===== config.mk =====
export PLATFORM = ihp-sg13g2
export DESIGN_NAME = alu_seq_flat
export DESIGN_NICKNAME = d
export VERILOG_FILES = /design/src/rtl/alu_pkg.sv /design/src/rtl/alu_seq_if.sv /design/src/rtl/alu_mul_seq.sv /design/src/rtl/alu_seq.sv /design/src/flat_wrapper.sv
export SDC_FILE = /design/constraint.sdc
export NUM_CORES = 1
export LEC_CHECK = 0
export BUFFER_PORTS_ARGS = -buffer_cell sg13g2_buf_4
export CAP_MARGIN = 20
export CELL_PAD_IN_SITES_DETAIL_PLACEMENT = 0
export CELL_PAD_IN_SITES_GLOBAL_PLACEMENT = 1
export CORE_MARGIN = 17
export CORE_UTILIZATION = 40
export DETAILED_ROUTE_END_ITERATION = 10
export PLACE_DENSITY_LB_ADDON = 0.1
export SLEW_MARGIN = 20
export SYNTH_ARGS = -nofsm -noshare
export SYNTH_HDL_FRONTEND = slang
export SYNTH_SLANG_ARGS = --single-unit

===== constraint.sdc =====
create_clock -name CLK -period 3.47 [get_ports CLK]
set_input_delay 0.1735 -clock CLK [delete_from_list [all_inputs] [get_ports CLK]]
set_output_delay 0.1735 -clock CLK [all_outputs]
set_load 0.02 [all_outputs]

===== src/rtl/alu_pkg.sv =====
// alu_pkg: opcode and FSM state encodings shared by the alu_seq slice
package alu_pkg;
  localparam logic [3:0] OP_NOP   = 4'h0;
  localparam logic [3:0] OP_ADD   = 4'h1;
  localparam logic [3:0] OP_AND   = 4'h2;
  localparam logic [3:0] OP_OR    = 4'h3;
  localparam logic [3:0] OP_XOR   = 4'h4;
  localparam logic [3:0] OP_SUB   = 4'h5;
  localparam logic [3:0] OP_SHL   = 4'h6;
  localparam logic [3:0] OP_SHR   = 4'h7;
  localparam logic [3:0] OP_ASR   = 4'h8;
  localparam logic [3:0] OP_MUL   = 4'h9;
  localparam logic [3:0] OP_ADC   = 4'hA;
  localparam logic [3:0] OP_PASSA = 4'hB;
  localparam logic [3:0] OP_CMP   = 4'hC;
  typedef enum logic {ST_IDLE = 1'b0, ST_MUL = 1'b1} state_t;
endpackage


===== src/rtl/alu_seq_if.sv =====
// alu_seq_if: request/result bundle between the datapath and alu_seq
interface alu_seq_if #(parameter int WIDTH = 16, parameter int OPW = 4);
  logic             Enable;
  logic [OPW-1:0]   Opcode;
  logic [WIDTH-1:0] Data_A;
  logic [WIDTH-1:0] Data_B;
  logic [WIDTH-1:0] Results;
  logic             CF;
  logic             ZF;
  logic             NF;
  logic             VF;
  logic             Busy;
  logic             Done;
  logic             Err;
  modport master (output Enable, Opcode, Data_A, Data_B,
                  input Results, CF, ZF, NF, VF, Busy, Done, Err);
  modport slave (input Enable, Opcode, Data_A, Data_B,
                 output Results, CF, ZF, NF, VF, Busy, Done, Err);
endinterface


===== src/rtl/alu_mul_seq.sv =====
// alu_mul_seq: shift-add multiplier, one partial product per cycle, WIDTH steps
module alu_mul_seq #(parameter int WIDTH = 16) (
  input  logic               CLK,
  input  logic               RST,
  input  logic               start,
  input  logic [WIDTH-1:0]   a,
  input  logic [WIDTH-1:0]   b,
  output logic               busy,
  output logic               done,
  output logic [2*WIDTH-1:0] product
);
  localparam int CW = $clog2(WIDTH + 1);
  logic [2*WIDTH-1:0] mcand, acc;
  logic [WIDTH-1:0]   mplier;
  logic [CW-1:0]      count;
  // product includes the step in progress so the last step can be written back directly
  assign product = acc + (mplier[0] ? mcand : '0);
  assign done    = busy && count == CW'(1);
  always_ff @(posedge CLK or negedge RST)
    if (!RST) begin
      busy   <= 1'b0;
      mcand  <= '0;
      acc    <= '0;
      mplier <= '0;
      count  <= '0;
    end else if (start && !busy) begin
      busy   <= 1'b1;
      mcand  <= {{WIDTH{1'b0}}, a};
      acc    <= '0;
      mplier <= b;
      count  <= CW'(WIDTH);
    end else if (busy) begin
      acc    <= product;
      mcand  <= mcand << 1;
      mplier <= mplier >> 1;
      count  <= count - CW'(1);
      busy   <= !done;
    end
endmodule


===== src/rtl/alu_seq.sv =====
// alu_seq: registered ALU with NZCV flags, stored-carry ADC and sequential multiply
module alu_seq import alu_pkg::*; #(parameter int WIDTH = 16, parameter int OPW = 4) (
  input logic      CLK,
  input logic      RST,
  alu_seq_if.slave bus
);
  localparam int SW = $clog2(WIDTH);
  localparam int M  = WIDTH - 1;
  state_t             state, state_n;
  logic               accept, fire, mul_start, mul_busy, mul_done;
  logic               legal, upd_r, cf_n, vf_n;
  logic [WIDTH-1:0]   a, b, res_n;
  logic [WIDTH:0]     sum, dif;
  logic [2*WIDTH-1:0] prod, shl, shr, asr;
  logic [SW-1:0]      sh;
  assign a   = bus.Data_A;
  assign b   = bus.Data_B;
  assign sh  = b[SW-1:0];
  assign sum = {1'b0, a} + {1'b0, b} + {{WIDTH{1'b0}}, bus.Opcode == OP_ADC && bus.CF};
  assign dif = {1'b0, a} - {1'b0, b};
  // shifts run in a double-width window so the last bit shifted out lands next to the result
  assign shl = {{WIDTH{1'b0}}, a} << sh;
  assign shr = {a, {WIDTH{1'b0}}} >> sh;
  assign asr = $signed({a, {WIDTH{1'b0}}}) >>> sh;
  always_comb begin
    res_n = '0;
    cf_n  = 1'b0;
    vf_n  = 1'b0;
    upd_r = 1'b1;
    legal = 1'b1;
    case (bus.Opcode)
      OP_ADD, OP_ADC: begin
        res_n = sum[M:0];
        cf_n  = sum[WIDTH];
        vf_n  = a[M] == b[M] && sum[M] != a[M];
      end
      OP_SUB, OP_CMP: begin
        res_n = dif[M:0];
        cf_n  = dif[WIDTH];
        vf_n  = a[M] != b[M] && dif[M] != a[M];
        upd_r = bus.Opcode != OP_CMP;
      end
      OP_AND:   res_n = a & b;
      OP_OR:    res_n = a | b;
      OP_XOR:   res_n = a ^ b;
      OP_PASSA: res_n = a;
      OP_SHL: begin
        res_n = shl[M:0];
        cf_n  = shl[WIDTH];
      end
      OP_SHR: begin
        res_n = shr[2*WIDTH-1:WIDTH];
        cf_n  = shr[M];
      end
      OP_ASR: begin
        res_n = asr[2*WIDTH-1:WIDTH];
        cf_n  = asr[M];
      end
      OP_NOP, OP_MUL: upd_r = 1'b0;
      default: begin
        legal = 1'b0;
        upd_r = 1'b0;
      end
    endcase
  end
  always_ff @(posedge CLK or negedge RST)
    if (!RST) state <= ST_IDLE;
    else      state <= state_n;
  always_comb
    state_n = state == ST_IDLE ? (bus.Enable && bus.Opcode == OP_MUL ? ST_MUL : ST_IDLE)
                               : (mul_done ? ST_IDLE : ST_MUL);
  always_comb begin
    accept    = state == ST_IDLE && bus.Enable;
    mul_start = accept && bus.Opcode == OP_MUL;
    fire      = accept && bus.Opcode != OP_NOP && bus.Opcode != OP_MUL;
    bus.Busy  = state == ST_MUL && mul_busy;
  end
  alu_mul_seq #(.WIDTH(WIDTH)) u_mul (
    .CLK(CLK), .RST(RST), .start(mul_start), .a(a), .b(b),
    .busy(mul_busy), .done(mul_done), .product(prod)
  );
  always_ff @(posedge CLK or negedge RST)
    if (!RST) begin
      bus.Results <= '0;
      bus.CF      <= 1'b0;
      bus.ZF      <= 1'b0;
      bus.NF      <= 1'b0;
      bus.VF      <= 1'b0;
      bus.Done    <= 1'b0;
      bus.Err     <= 1'b0;
    end else begin
      bus.Done <= fire || mul_done;
      if (accept) bus.Err <= !legal;
      if (mul_done) begin
        bus.Results <= prod[M:0];
        bus.CF      <= |prod[2*WIDTH-1:WIDTH];
        bus.ZF      <= prod[M:0] == '0;
        bus.NF      <= prod[M];
        bus.VF      <= 1'b0;
      end else if (fire && legal) begin
        if (upd_r) bus.Results <= res_n;
        bus.CF <= cf_n;
        bus.ZF <= res_n == '0;
        bus.NF <= res_n[M];
        bus.VF <= vf_n;
      end
    end
endmodule

===== src/flat_wrapper.sv =====
// flat-port wrapper written by rule: the top's interface ports become plain ports
module alu_seq_flat import alu_pkg::*;
#(parameter int WIDTH = 16, parameter int OPW = 4)
  (CLK, RST, bus_Enable, bus_Opcode, bus_Data_A, bus_Data_B, bus_Results, bus_CF, bus_ZF, bus_NF, bus_VF, bus_Busy, bus_Done, bus_Err);
  alu_seq_if #(.WIDTH(WIDTH), .OPW(OPW)) bus_i ();
  input logic CLK;
  input logic RST;
  input wire logic [$bits(bus_i.Enable)-1:0] bus_Enable;
  input wire logic [$bits(bus_i.Opcode)-1:0] bus_Opcode;
  input wire logic [$bits(bus_i.Data_A)-1:0] bus_Data_A;
  input wire logic [$bits(bus_i.Data_B)-1:0] bus_Data_B;
  output wire logic [$bits(bus_i.Results)-1:0] bus_Results;
  output wire logic [$bits(bus_i.CF)-1:0] bus_CF;
  output wire logic [$bits(bus_i.ZF)-1:0] bus_ZF;
  output wire logic [$bits(bus_i.NF)-1:0] bus_NF;
  output wire logic [$bits(bus_i.VF)-1:0] bus_VF;
  output wire logic [$bits(bus_i.Busy)-1:0] bus_Busy;
  output wire logic [$bits(bus_i.Done)-1:0] bus_Done;
  output wire logic [$bits(bus_i.Err)-1:0] bus_Err;
  assign bus_i.Enable = bus_Enable;
  assign bus_i.Opcode = bus_Opcode;
  assign bus_i.Data_A = bus_Data_A;
  assign bus_i.Data_B = bus_Data_B;
  assign bus_Results = bus_i.Results;
  assign bus_CF = bus_i.CF;
  assign bus_ZF = bus_i.ZF;
  assign bus_NF = bus_i.NF;
  assign bus_VF = bus_i.VF;
  assign bus_Busy = bus_i.Busy;
  assign bus_Done = bus_i.Done;
  assign bus_Err = bus_i.Err;
  alu_seq #(.WIDTH(WIDTH), .OPW(OPW)) u_core (.CLK(CLK), .RST(RST), .bus(bus_i));
endmodule

* Word-level counts from Yosys, hierarchy flattened
Cells that the tools add are included.
Operators by class: bitwise operators 4, reduce and logical (&&, ||, !) cells 29, equal/unequal tests 19, add/subtract/negate cells 5, shifts and indexed selects 3, muxes and demuxes 30
Operators by type and width (count):
- 32-bit two-way mux | 5
- 16-bit one-hot mux with 9 select lines | 1
- 16-bit two-way mux | 5
- 32-bit adder | 1
- 16-bit logical NOT | 2
- 32-bit by 4-bit >> shifter with 32-bit output | 1
- 32-bit by 4-bit >>> shifter with 32-bit output | 1
- 4-bit == test, second input constant | 5
- 16-bit by 16-bit adder with 17-bit output | 1
- 17-bit by 1-bit adder with 17-bit output | 1
- 16-bit by 4-bit left shift with 17-bit output | 1
- 16-bit by 16-bit subtractor with 17-bit output | 1
- 16-bit AND | 1
- 4-bit by 3-bit == test with 1-bit output, second input constant | 4
- 16-bit OR | 1
- 16-bit OR reduction | 1
- 16-bit XOR | 1
- 1-bit two-way mux | 14
- 13-bit OR reduction | 1
- 1-bit logical AND | 12
- 5-bit two-way mux | 2
- 9-bit OR reduction | 1
- 4-bit by 2-bit == test with 1-bit output, second input constant | 2
- 4-bit != test, second input constant | 2
- 15 further kinds | 23
Word-level totals: bits of input ports 39, output and inout port bits 23, bits in registers 109

* Depth between registers and ports, before layout
Gate-level depths: netlist of run 1.
depth in word-level cells 8, depth in mapped cells 19, gate-level depth less buffers 13

* Modules after synthesis
From an unflattened synthesis of run 1, not the netlist that was laid out.
Second synthesis, totals: cells, all modules 1877, area, all modules 23122.0 µm²
By module, submodules not included:
- alu_mul_seq | times used 1, cells an instance 882, seq. area each 4213.0 µm², area an instance 12135.7 µm²
- alu_seq | times used 1, cells an instance 995, seq. area each 1126.7 µm², area an instance 10986.3 µm²

* Least setup slack after synthesis of run 1
No wires, ideal clock.
path kind register -> register, from register u_core.u_mul.acc[0], to register, netlist name u_core.bus.CF, stages on the path, launching flop included 18, period minus slack after synthesis 2.230 ns, arrival 2.092 ns, setup time 0.138 ns, buffers on the path 4, required time 3.332 ns, slack 1.240 ns, path through dfrbpq_1 > buf_8 > and3_2 > a221oi_1 > buf_2 > or4_1 > and2_1 > o21ai_1 > buf_4 > a21o_2 > buf_8 > a221oi_1 > or4_1 > a221oi_1 > o21ai_1 > a21o_1 > xor2_1 > a221oi_1
On the way: longest elaborated chain between the ends 3
RTL lines:
- from (decl) | line alu_mul_seq.sv:13 | logic [2*WIDTH-1:0] mcand, acc;
- from (signal assigned) | line alu_mul_seq.sv:33 | acc <= product;
- 32-bit adder | line alu_mul_seq.sv:17 | assign product = acc + (mplier[0] ? mcand : '0);
- 16-bit OR reduction | line alu_seq.sv:96 | bus.CF <= |prod[2*WIDTH-1:WIDTH];
- 1-bit two-way mux | line alu_seq.sv:94 | if (mul_done) begin
No other way between the ends. A chain may end at the register's enable or synchronous reset.

* Worst setup path after layout of run 1
from register u_core.u_mul.mplier[0], to register, netlist name u_core.bus.CF
On the way: longest elaborated chain between the ends 4
RTL lines:
- from (decl) | line alu_mul_seq.sv:14 | logic [WIDTH-1:0] mplier;
- from (signal assigned) | line alu_mul_seq.sv:35 | mplier <= mplier >> 1;
- 32-bit two-way mux | line alu_mul_seq.sv:17
- 32-bit adder | line alu_mul_seq.sv:17
- 16-bit OR reduction | line alu_seq.sv:96
- 1-bit two-way mux | line alu_seq.sv:94
No other way between the ends.

==> qor.txt, run 1 <==
Clk_skew - 0.0109 ns
Area after DPL - 22200 µm²
Hold slack - 0.0793 ns
Combinational family with the most area after synthesis - simple AND/OR/NAND/NOR gates
Post_cts resized - 0
Initial antenna violation count - 0
DRT iter0 DRCs - 806
Post-DP HPWL - 47.5 mm
Worst Path Required - 3.64 ns
Area Growth Syn to Fin - 3.22%
Die Wd - 270 µm
Final Net Count - 1927
Status - finished with violations
Hold Buf Count CTS - 0
Avg Inst Size Synth - 12.0 µm²
RSZ-0062 raised after global routing - no
Total wire length - 58.1 mm
Die height - 270 µm
GRT overflow - 0
Metal3 wire length - 28.1 mm
Worst-margin pin slew - 0.660 ns
Gpl congestion - 0.514
Setup crit start kind - flop
Yosys reg bits - 109
Std-Cell Rows - 61
# port buffers - 61
Clk pin slew, worst setup/hold paths - 0.03 ns
CP Cell Sequence - buf_2, a21o_1, nand3_1, or4_1, and2_1, o21ai_1, a21o_2, a221oi_1, or4_1, a221oi_1, o21ai_1, a21o_1, xor2_1, a221oi_1
Post-route ant nets - 0
WL/cell - 30.8 µm
Vias in the first global route - 12.7k
Starting density of the core - 41.1%
Synth warnings - 1
Slew HR - 73.7%
Period utilization - 82.3%
Fill count - 3608
Leak - 2020 nW
Area fraction in and, or, nand and nor cells after synthesis - 28.7%
Slowest stage delay, CP - 0.34 ns
TritonRoute pass-1 iters - 4
Largest net degree at the start of global routing - 17
WP data arrival - 3.02 ns
Final instance area - 23000 µm²
Vias - 12.7k
Num tapcells - 0
Die area - 72900 µm²
Worst Setup Path Type - flop to flop
Peak VDD IR - 0.00294 V
Ant diodes - 0
CTS Sinks - 109
Syn Nets - 1899
Final min period - 2.86 ns
Core ar. - 54200 µm²
Critical path's slowest cell - o21ai_1
DRC Markers - 0
Fraction of layout cells with a size suffix above 1 - 5.35%
Max-fanout violation count - 1
Netlist Area Pre-Place - 22300 µm²
Setup TNS - 0 ns
Vias/cell - 6.74
Sequential-to-total area share from yosys stat - 24.0%
Failing checks - max-fanout violations
Reg2reg path depth - 14
Worst hold path class - input port to asynchronous set/reset pin
First-pass GRT wire length - 88.1 mm
Slew Viols, Final - 0
Top Ports - 62
Final hold vios - 0
Maximum clock path buffer count - 2
Most frequent CP cell - a221oi_1
Xor and xnor area share after synthesis - 5.35%
Post-synthesis mux area share - 5.22%
Compound-Gate Fraction of Synth Area - 24.4%
CTS tree - built
Syn Inst Count - 1860
Setup repair bufs after CTS - 0
Cell Pwr Density - 262 nW/µm²
Final setup viols - 0
Root Driver - buf_8
R2R Setup Slk - 0.61 ns
Metal2 wire length - 28.1 mm
Clock Latency Late Sink - 0.31 ns
Core Util, Final - 42.4%
Setup crit end kind - flop
Fmax achieved - 0.350 GHz
TritonCTS Buffers - 17
Number of max-cap violations - 0
Htree depth - 4
Metal4 WL - 1.89 mm
Critical Path Fanout Max - 7
Library cells used by synthesis - 40
GR Util All Layers - 10.3%
[cells by family after synthesis]
group / count (synthesis)
AOI/OAI and AO/OA: 546
xor gates and xnor gates: 82
muxes: 52
buffers and inverters: 318
DFF: 109
and+or+nand+nor: 753
[worst paths after layout]
path,from,to
min,RST,u_core.u_mul.mcand[18]$_DFFE_PN0P_
max reg2reg,u_core.u_mul.mplier[0]$_DFFE_PN0P_,u_core.bus.CF$_DFFE_PN0P_
min in group CLK,bus_Data_B[14],u_core.u_mul.mplier[14]$_DFFE_PN0P_
max,u_core.u_mul.mplier[0]$_DFFE_PN0P_,u_core.bus.CF$_DFFE_PN0P_
min reg2reg,u_core.u_mul.mplier[9]$_DFFE_PN0P_,u_core.u_mul.mplier[8]$_DFFE_PN0P_
max in group asynchronous,RST,u_core.u_mul.mplier[2]$_DFFE_PN0P_
[flip-flops by register name, indices dropped and copies added (netlist names)]
| name | count |
|---|---|
| u_core.bus.VF | 1 |
| u_core.u_mul.mcand | 32 |
| u_core.bus.Results | 16 |
| u_core.bus.NF | 1 |
| u_core.u_mul.count | 5 |
| u_core.bus.CF | 1 |
| u_core.bus.Err | 1 |
| u_core.u_mul.mplier | 16 |
| u_core.state | 1 |
| u_core.bus.ZF | 1 |
| u_core.u_mul.acc | 32 |
| u_core.u_mul.busy | 1 |
| u_core.bus.Done | 1 |
[synthesized netlist by cell type (all sizes together)]
cell | n | area, µm²
nor3 | 43 | 397
a221oi | 40 | 581
nor2b | 34 | 308
nand3 | 64 | 581
nor2 | 181 | 1320
o21ai | 261 | 2370
mux4 | 11 | 419
and3 | 15 | 191
xor2 | 31 | 450
a21o | 41 | 528
nand4 | 27 | 294
buf | 250 | 2380
nand2b | 31 | 292
nand3b | 8 | 102
or3 | 12 | 152
a21oi | 151 | 1390
or4 | 5 | 72.6
inv | 68 | 376
nor4 | 14 | 196
and4 | 6 | 87.1
mux2 | 41 | 744
dfrbpq | 109 | 5340
or2 | 19 | 172
and2 | 43 | 390
xnor2 | 51 | 740
a22oi | 53 | 575
nand2 | 251 | 1830
[critical path: cells and delay by family (launching register included)]
kind,cells,cell delay (ns)
AO/OA/AOI/OAI,8,1.46
AND/OR/NAND/NOR,4,0.69
flip-flops,1,0.29
buffers and inverters,1,0.18
XOR/XNOR,1,0.11
[per-layer routing]
metal	vias to the layer above	GRT usage, %	share of wire (%)
Metal1	6484	-	-
Metal2	5905	23.5	48
Metal3	330	18.2	48
Metal4	8	0.0941	3.3
Metal5	-	0	0.083
[per-stage QoR]
stage,worst slack [ns],total power [mW],instances
after floorplan,1.24,4.38,1860
after global placement,0.641,4.92,1869
after detailed placement,0.586,4.94,1869
after CTS,0.645,6.05,1889
after global routing,0.450,6.40,1889
final,0.613,6.02,1889
[where the power goes]
part           total [mW]  switching [mW]  internal (mW)
clock network        1.09           0.399          0.694
registers            2.73           0.350           2.38
logic                2.20            1.35          0.846
[cell usage in the layout, fill, tap and decap left out, types with 27 or more instances in the layout]
cell type,count
and2_1,43
a21oi_1,148
nand3_1,64
nor2b_1,34
mux2_1,41
a22oi_1,53
nand4_1,27
xnor2_1,51
nand2_1,250
o21ai_1,261
dfrbpq_1,109
xor2_1,31
a221oi_1,40
buf_1,196
a21o_1,37
nor2_1,179
inv_1,68
nand2b_1,29
buf_4,62
nor3_1,42
[area by class of cell]
cell class	instances	area [µm²]	area share, %
clock buffer	17	749	3.26
clock inverter	3	16.3	0.0710
inverter	68	376	1.63
multi-input combinational	1433	14200	61.7
sequential	109	5340	23.2
timing repair buffer	259	2330	10.1
Note: power is estimated with default switching activity, not from simulation.
==> inputs of run 2 (changes only) <==
Clock period 3.47 ns to 2.9 ns, I/O delays scaled along.
==> qor.txt, run 2 (synthesis gave the netlist of run 1 again) <==
Status - finished with violations
Failing checks - max-fanout violations
TritonCTS Buffers - 17
Pre-CTS WS - 0.216 ns
Initial antenna violation count - 0
Critical path's slowest cell - nand4_1
CP Cell Sequence - a21o_2, a221oi_1, or4_1, and2_1, o21ai_1, buf_2, a21oi_1, nor4_2, buf_2, o21ai_1, nand4_1, nand4_1, and4_1, nor4_2, a221oi_1
Gpl congestion - 0.518
Critical R2R Launch - u_core.u_mul.acc[0]$_DFFE_PN0P_
Vias - 13.0k
WL/cell - 30.4 µm
Number of max-cap violations - 0
Core ar. - 54200 µm²
Worst-margin pin slew - 0.496 ns
CTS Sinks - 109
Vias/cell - 6.76
Area after DPL - 22500 µm²
Commonest non-fill, non-tap cell in the layout - o21ai_1
Dpl cells - 1897
Period utilization - 93.0%
Slew HR - 80.2%
Num tapcells - 0
Worst Path Required - 3.04 ns
Post-Layout Cell Count - 1919
Slowest stage delay, CP - 0.33 ns
GR Util All Layers - 10.4%
Worst setup path start - u_core.u_mul.acc[0]$_DFFE_PN0P_
Post-DP HPWL - 47.8 mm
Worst Setup Path Type - flop to flop
Fraction of layout cells with a size suffix above 1 - 5.94%
Root Driver - buf_8
Area Growth Syn to Fin - 4.46%
Die Wd - 270 µm
Ant diodes - 0
TritonRoute pass-1 iters - 4
Htree depth - 4
# port buffers - 61
Final min period - 2.70 ns
Largest registers - u_core.u_mul.acc: 32 flops, u_core.u_mul.mcand: 32 flops
Reg2reg path depth - 15
Pwr Total - 7.20 mW
Worst hold path class - input port to flop
Footprint of the multi-input gates - 14200 µm²
Final setup viols - 0
CTS tree - built
Top Ports - 62
Metal2 wire length - 28.3 mm
Register area - 5340 µm²
CP top delay family - simple AND/OR/NAND/NOR gates
Std-Cell Rows - 61
FF-to-FF End - u_core.bus.CF$_DFFE_PN0P_
Clk pin slew, worst setup/hold paths - 0.03 ns
Commonest cells after routing, fill and taps aside - o21ai_1, nand2_1, buf_1, nor2_1, a21oi_1
Vias in the first global route - 12.6k
CP endpoint - u_core.bus.CF$_DFFE_PN0P_
Metal3 wire length - 28.0 mm
Crit path buf inv count - 2
Fill count - 3530
First-pass GRT wire length - 88.3 mm
Final hold vios - 0
Maximum clock path buffer count - 2
Largest net degree at the start of global routing - 17
CP Depth - 15
Setup crit end kind - flop
R2R Setup Slk - 0.20 ns
Post-route ant nets - 0
Metal4 WL - 1.97 mm
Starting density of the core - 41.1%
DRC Markers - 0
Die area - 72900 µm²
Total wire length - 58.3 mm
Critical Path Fanout Max - 6
GRT overflow - 0
Final Net Count - 1957
Final worst-path setup slack - 0.204 ns
Leak - 2020 nW
Die height - 270 µm
Max-fanout violation count - 1
WP data arrival - 2.84 ns
Final instance area - 23300 µm²
Fmax achieved - 0.371 GHz
Setup crit start kind - flop
Core Util, Final - 42.9%
Clock Latency Late Sink - 0.31 ns
Slew Viols, Final - 0
Peak VDD IR - 0.00861 V
DRT iter0 DRCs - 769
Clk_skew - 0.0141 ns
Cell Pwr Density - 309 nW/µm²
-- run 2: repair_timing --
action	in CTS	in global routing
endpoints found under the hold margin	4	0
gates resized for setup	0	2
hold buffers	1	0
setup buffers	0	1
setup endpoints to repair	0	1
-- run 2: metal layers --
| metal | track usage [%] | vias up | share of wire, % |
|---|---|---|---|
| Metal3 | 18.0 | 338 | 48 |
| Metal5 | 0 | - | 0.043 |
| Metal2 | 23.9 | 6069 | 49 |
| Metal4 | 0.135 | 4 | 3.4 |
| Metal1 | - | 6555 | - |
-- run 2: through the flow --
step | hold WS, ns | setup TNS, ns
finish | 0.110 | 0
global route | 0.0947 | -0.00386
CTS | 0.103 | 0
detailed placement | 0.279 | 0
global placement | 0.274 | 0
floorplan | 0.242 | 0
-- run 2: area by class of cell --
class                   instances  area share, %
clock buffers                  17           3.22
clock inverters                 3         0.0702
inverters                      68           1.61
multi-input cells            1433           61.0
flip-flops and latches        109           23.0
repair buffers                289           11.2
-- run 2: worst min-delay path by stage --
stage,from,end,slack [ns],depth (start not counted)
after floorplan,RST,u_core.bus.CF$_DFFE_PN0P_,0.24,0
after global placement,u_core.u_mul.mplier[11]$_DFFE_PN0P_,u_core.u_mul.mplier[10]$_DFFE_PN0P_,0.27,2
after detailed placement,u_core.u_mul.mplier[11]$_DFFE_PN0P_,u_core.u_mul.mplier[10]$_DFFE_PN0P_,0.28,2
after CTS,bus_Data_B[14],u_core.u_mul.mplier[14]$_DFFE_PN0P_,0.10,4
after global routing,bus_Data_B[14],u_core.u_mul.mplier[14]$_DFFE_PN0P_,0.09,4
final,bus_Data_B[14],u_core.u_mul.mplier[14]$_DFFE_PN0P_,0.11,4
-- run 2: report_power, final --
part	internal [mW]	total (mW)	switching, mW
Sequential	2.85	3.26	0.407
Clock	0.830	1.30	0.465
Combinational	1.03	2.64	1.61
-- run 2: worst reg2reg max path, stage by stage, from the launching register on --
cell and delay (ns):
dfrbpq_1 0.22, a21o_2 0.17, a221oi_1 0.27, or4_1 0.19, and2_1 0.09, o21ai_1 0.06
buf_2 0.13, a21oi_1 0.16, nor4_2 0.08, buf_2 0.11, o21ai_1 0.10, nand4_1 0.33
nand4_1 0.14, and4_1 0.23, nor4_2 0.07, a221oi_1 0.18
==> inputs of run 3 (changes only) <==
Clock period 2.9 ns to 3.2 ns, I/O delays scaled along.
==> qor.txt, run 3 (synthesis gave the netlist of run 1 again) <==
Worst-margin pin slew - 0.586 ns
Footprint of the multi-input gates - 14200 µm²
Slowest stage delay, CP - 0.37 ns
CTS Sinks - 109
Maximum clock path buffer count - 2
Worst hold path class - input port to asynchronous set/reset pin
Vias in the first global route - 12.7k
Largest net degree at the start of global routing - 17
Std-Cell Rows - 61
Area Growth Syn to Fin - 3.49%
Slew HR - 76.6%
Vias - 12.8k
Die height - 270 µm
CTS tree - built
Pre-CTS WS - 0.315 ns
Final min period - 2.77 ns
WL/cell - 30.9 µm
GRT overflow - 0
Commonest non-fill, non-tap cell in the layout - o21ai_1
Post-Layout Cell Count - 1897
Sw power - 2.29 mW
Die area - 72900 µm²
Post-route ant nets - 0
Vias/cell - 6.75
Clock Power Share - 18.2%
Status - finished with violations
Hold Buf Count CTS - 0
Gpl congestion - 0.519
WP data arrival - 2.94 ns
Fraction of layout cells with a size suffix above 1 - 5.54%
Final hold vios - 0
Worst Path Required - 3.37 ns
Ant diodes - 0
Sequential power share - 45.3%
Register area - 5340 µm²
Clk_skew - 0.0140 ns
Cell Pwr Density - 284 nW/µm²
Fill count - 3593
Final worst-path setup slack - 0.431 ns
Setup crit start kind - flop
Largest registers - u_core.u_mul.acc: 32 flops, u_core.u_mul.mcand: 32 flops
Failing checks - max-fanout violations
# port buffers - 61
Hold slack - 0.0551 ns
Comb power frac - 36.6%
Clk pin slew, worst setup/hold paths - 0.03 ns
Num tapcells - 0
Htree depth - 4
Post-DP HPWL - 47.7 mm
Peak VDD IR - 0.00513 V
Most frequent CP cell - a221oi_1
Post_cts resized - 0
Root Driver - buf_8
TritonRoute pass-1 iters - 5
DRC Markers - 0
Net Sw Frac - 34.9%
Critical path's slowest cell - o21ai_1
Critical R2R Launch - u_core.u_mul.mplier[0]$_DFFE_PN0P_
Int Pwr - 4.26 mW
Initial antenna violation count - 0
Final setup viols - 0
Worst Setup Path Type - flop to flop
Worst setup path start - u_core.u_mul.mplier[0]$_DFFE_PN0P_
GR Util All Layers - 10.5%
Commonest cells after routing, fill and taps aside - o21ai_1, nand2_1, buf_1, nor2_1, a21oi_1
Critical Path Fanout Max - 8
Dpl cells - 1877
Period utilization - 86.5%
DRT iter0 DRCs - 882
Die Wd - 270 µm
Final Net Count - 1935
Setup TNS - 0 ns
Final instance area - 23000 µm²
Area after DPL - 22300 µm²
Total wire length - 58.6 mm
Top Ports - 62
First-pass GRT wire length - 89.3 mm
TritonCTS Buffers - 17
Max-fanout violation count - 1
Number of max-cap violations - 0
RSZ-0062 raised after global routing - no
Fmax achieved - 0.361 GHz
Clock Latency Late Sink - 0.31 ns
Starting density of the core - 41.1%
Slew Viols, Final - 0
Leak - 2020 nW
Core ar. - 54200 µm²
Setup repair bufs after CTS - 0
CP Cell Sequence - buf_2, inv_2, nor4_1, nand4_1, o21ai_1, a21o_2, a221oi_1, or4_1, a221oi_1, o21ai_1, a21o_1, xor2_1, a221oi_1
Setup crit end kind - flop
-- run 3: cell types whose count changed in the layout (fill, tap and decap cells not counted) --
cell,delta
dlygate4sd3_1,-1
nor3_1,+1
nor3_2,-1
buf_8,-1
buf_1,-13
buf_2,-5
buf_4,-2
-- run 3: area by class of cell --
type / count / share of cell area, %
sequential: 109 / 23.2
inverter: 68 / 1.63
clock buffer: 17 / 3.25
clock inverter: 3 / 0.0709
timing repair buffer: 267 / 10.4
multi-input combinational: 1433 / 61.5
-- run 3: power groups by stage --
stage | combinational, mW | sequential [mW] | clock [mW]
floorplan | 1.98 | 2.76 | 0
global placement | 2.38 | 2.98 | 0
detailed placement | 2.38 | 2.98 | 0
CTS | 2.39 | 2.97 | 1.21
global route | 2.67 | 3.03 | 1.27
finish | 2.39 | 2.96 | 1.19
-- run 3: worst paths after layout --
| check | slack, ns | cells after the start | endpoint |
|---|---|---|---|
| min reg2reg | 0.29 | 2 | u_core.u_mul.mplier[9]$_DFFE_PN0P_ |
| max reg2reg | 0.43 | 13 | u_core.bus.CF$_DFFE_PN0P_ |
| max | 0.43 | 13 | u_core.bus.CF$_DFFE_PN0P_ |
| min | 0.06 | 1 | u_core.u_mul.mcand[18]$_DFFE_PN0P_ |
| min in group CLK | 0.10 | 4 | u_core.u_mul.mplier[14]$_DFFE_PN0P_ |
| max in group asynchronous | 2.37 | 4 | u_core.bus.Results[7]$_DFFE_PN0P_ |
-- run 3: per-stage QoR --
| step | total power, mW | utilization [%] |
|---|---|---|
| 2_1_floorplan | 4.75 | - |
| 3_3_place_gp | 5.36 | 41.1 |
| 3_5_place_dp | 5.37 | 41.1 |
| 4_1_cts | 6.57 | 42.5 |
| 5_1_grt | 6.96 | 42.5 |
| 6_report | 6.55 | 42.5 |
-- run 3: critical path, delay by kind of cell, from the launching register on --
| family | cells | cell delay, ns |
|---|---|---|
| AND/OR/NAND/NOR | 3 | 0.70 |
| AO/OA/AOI/OAI | 7 | 1.31 |
| XOR/XNOR | 1 | 0.11 |
| buffers and inverters | 2 | 0.23 |
| flip-flops | 1 | 0.27 |
-- run 3: layer usage --
| metal | up-vias | GRT usage (%) | part of all wire, % | wire (µm) |
|---|---|---|---|---|
| Metal3 | 306 | 18.5 | 49 | 28500 |
| Metal5 | - | 0 | 0.061 | 36 |
| Metal4 | 5 | 0.106 | 3.2 | 1850 |
| Metal1 | 6509 | - | - | - |
| Metal2 | 5991 | 24.0 | 48 | 28200 |
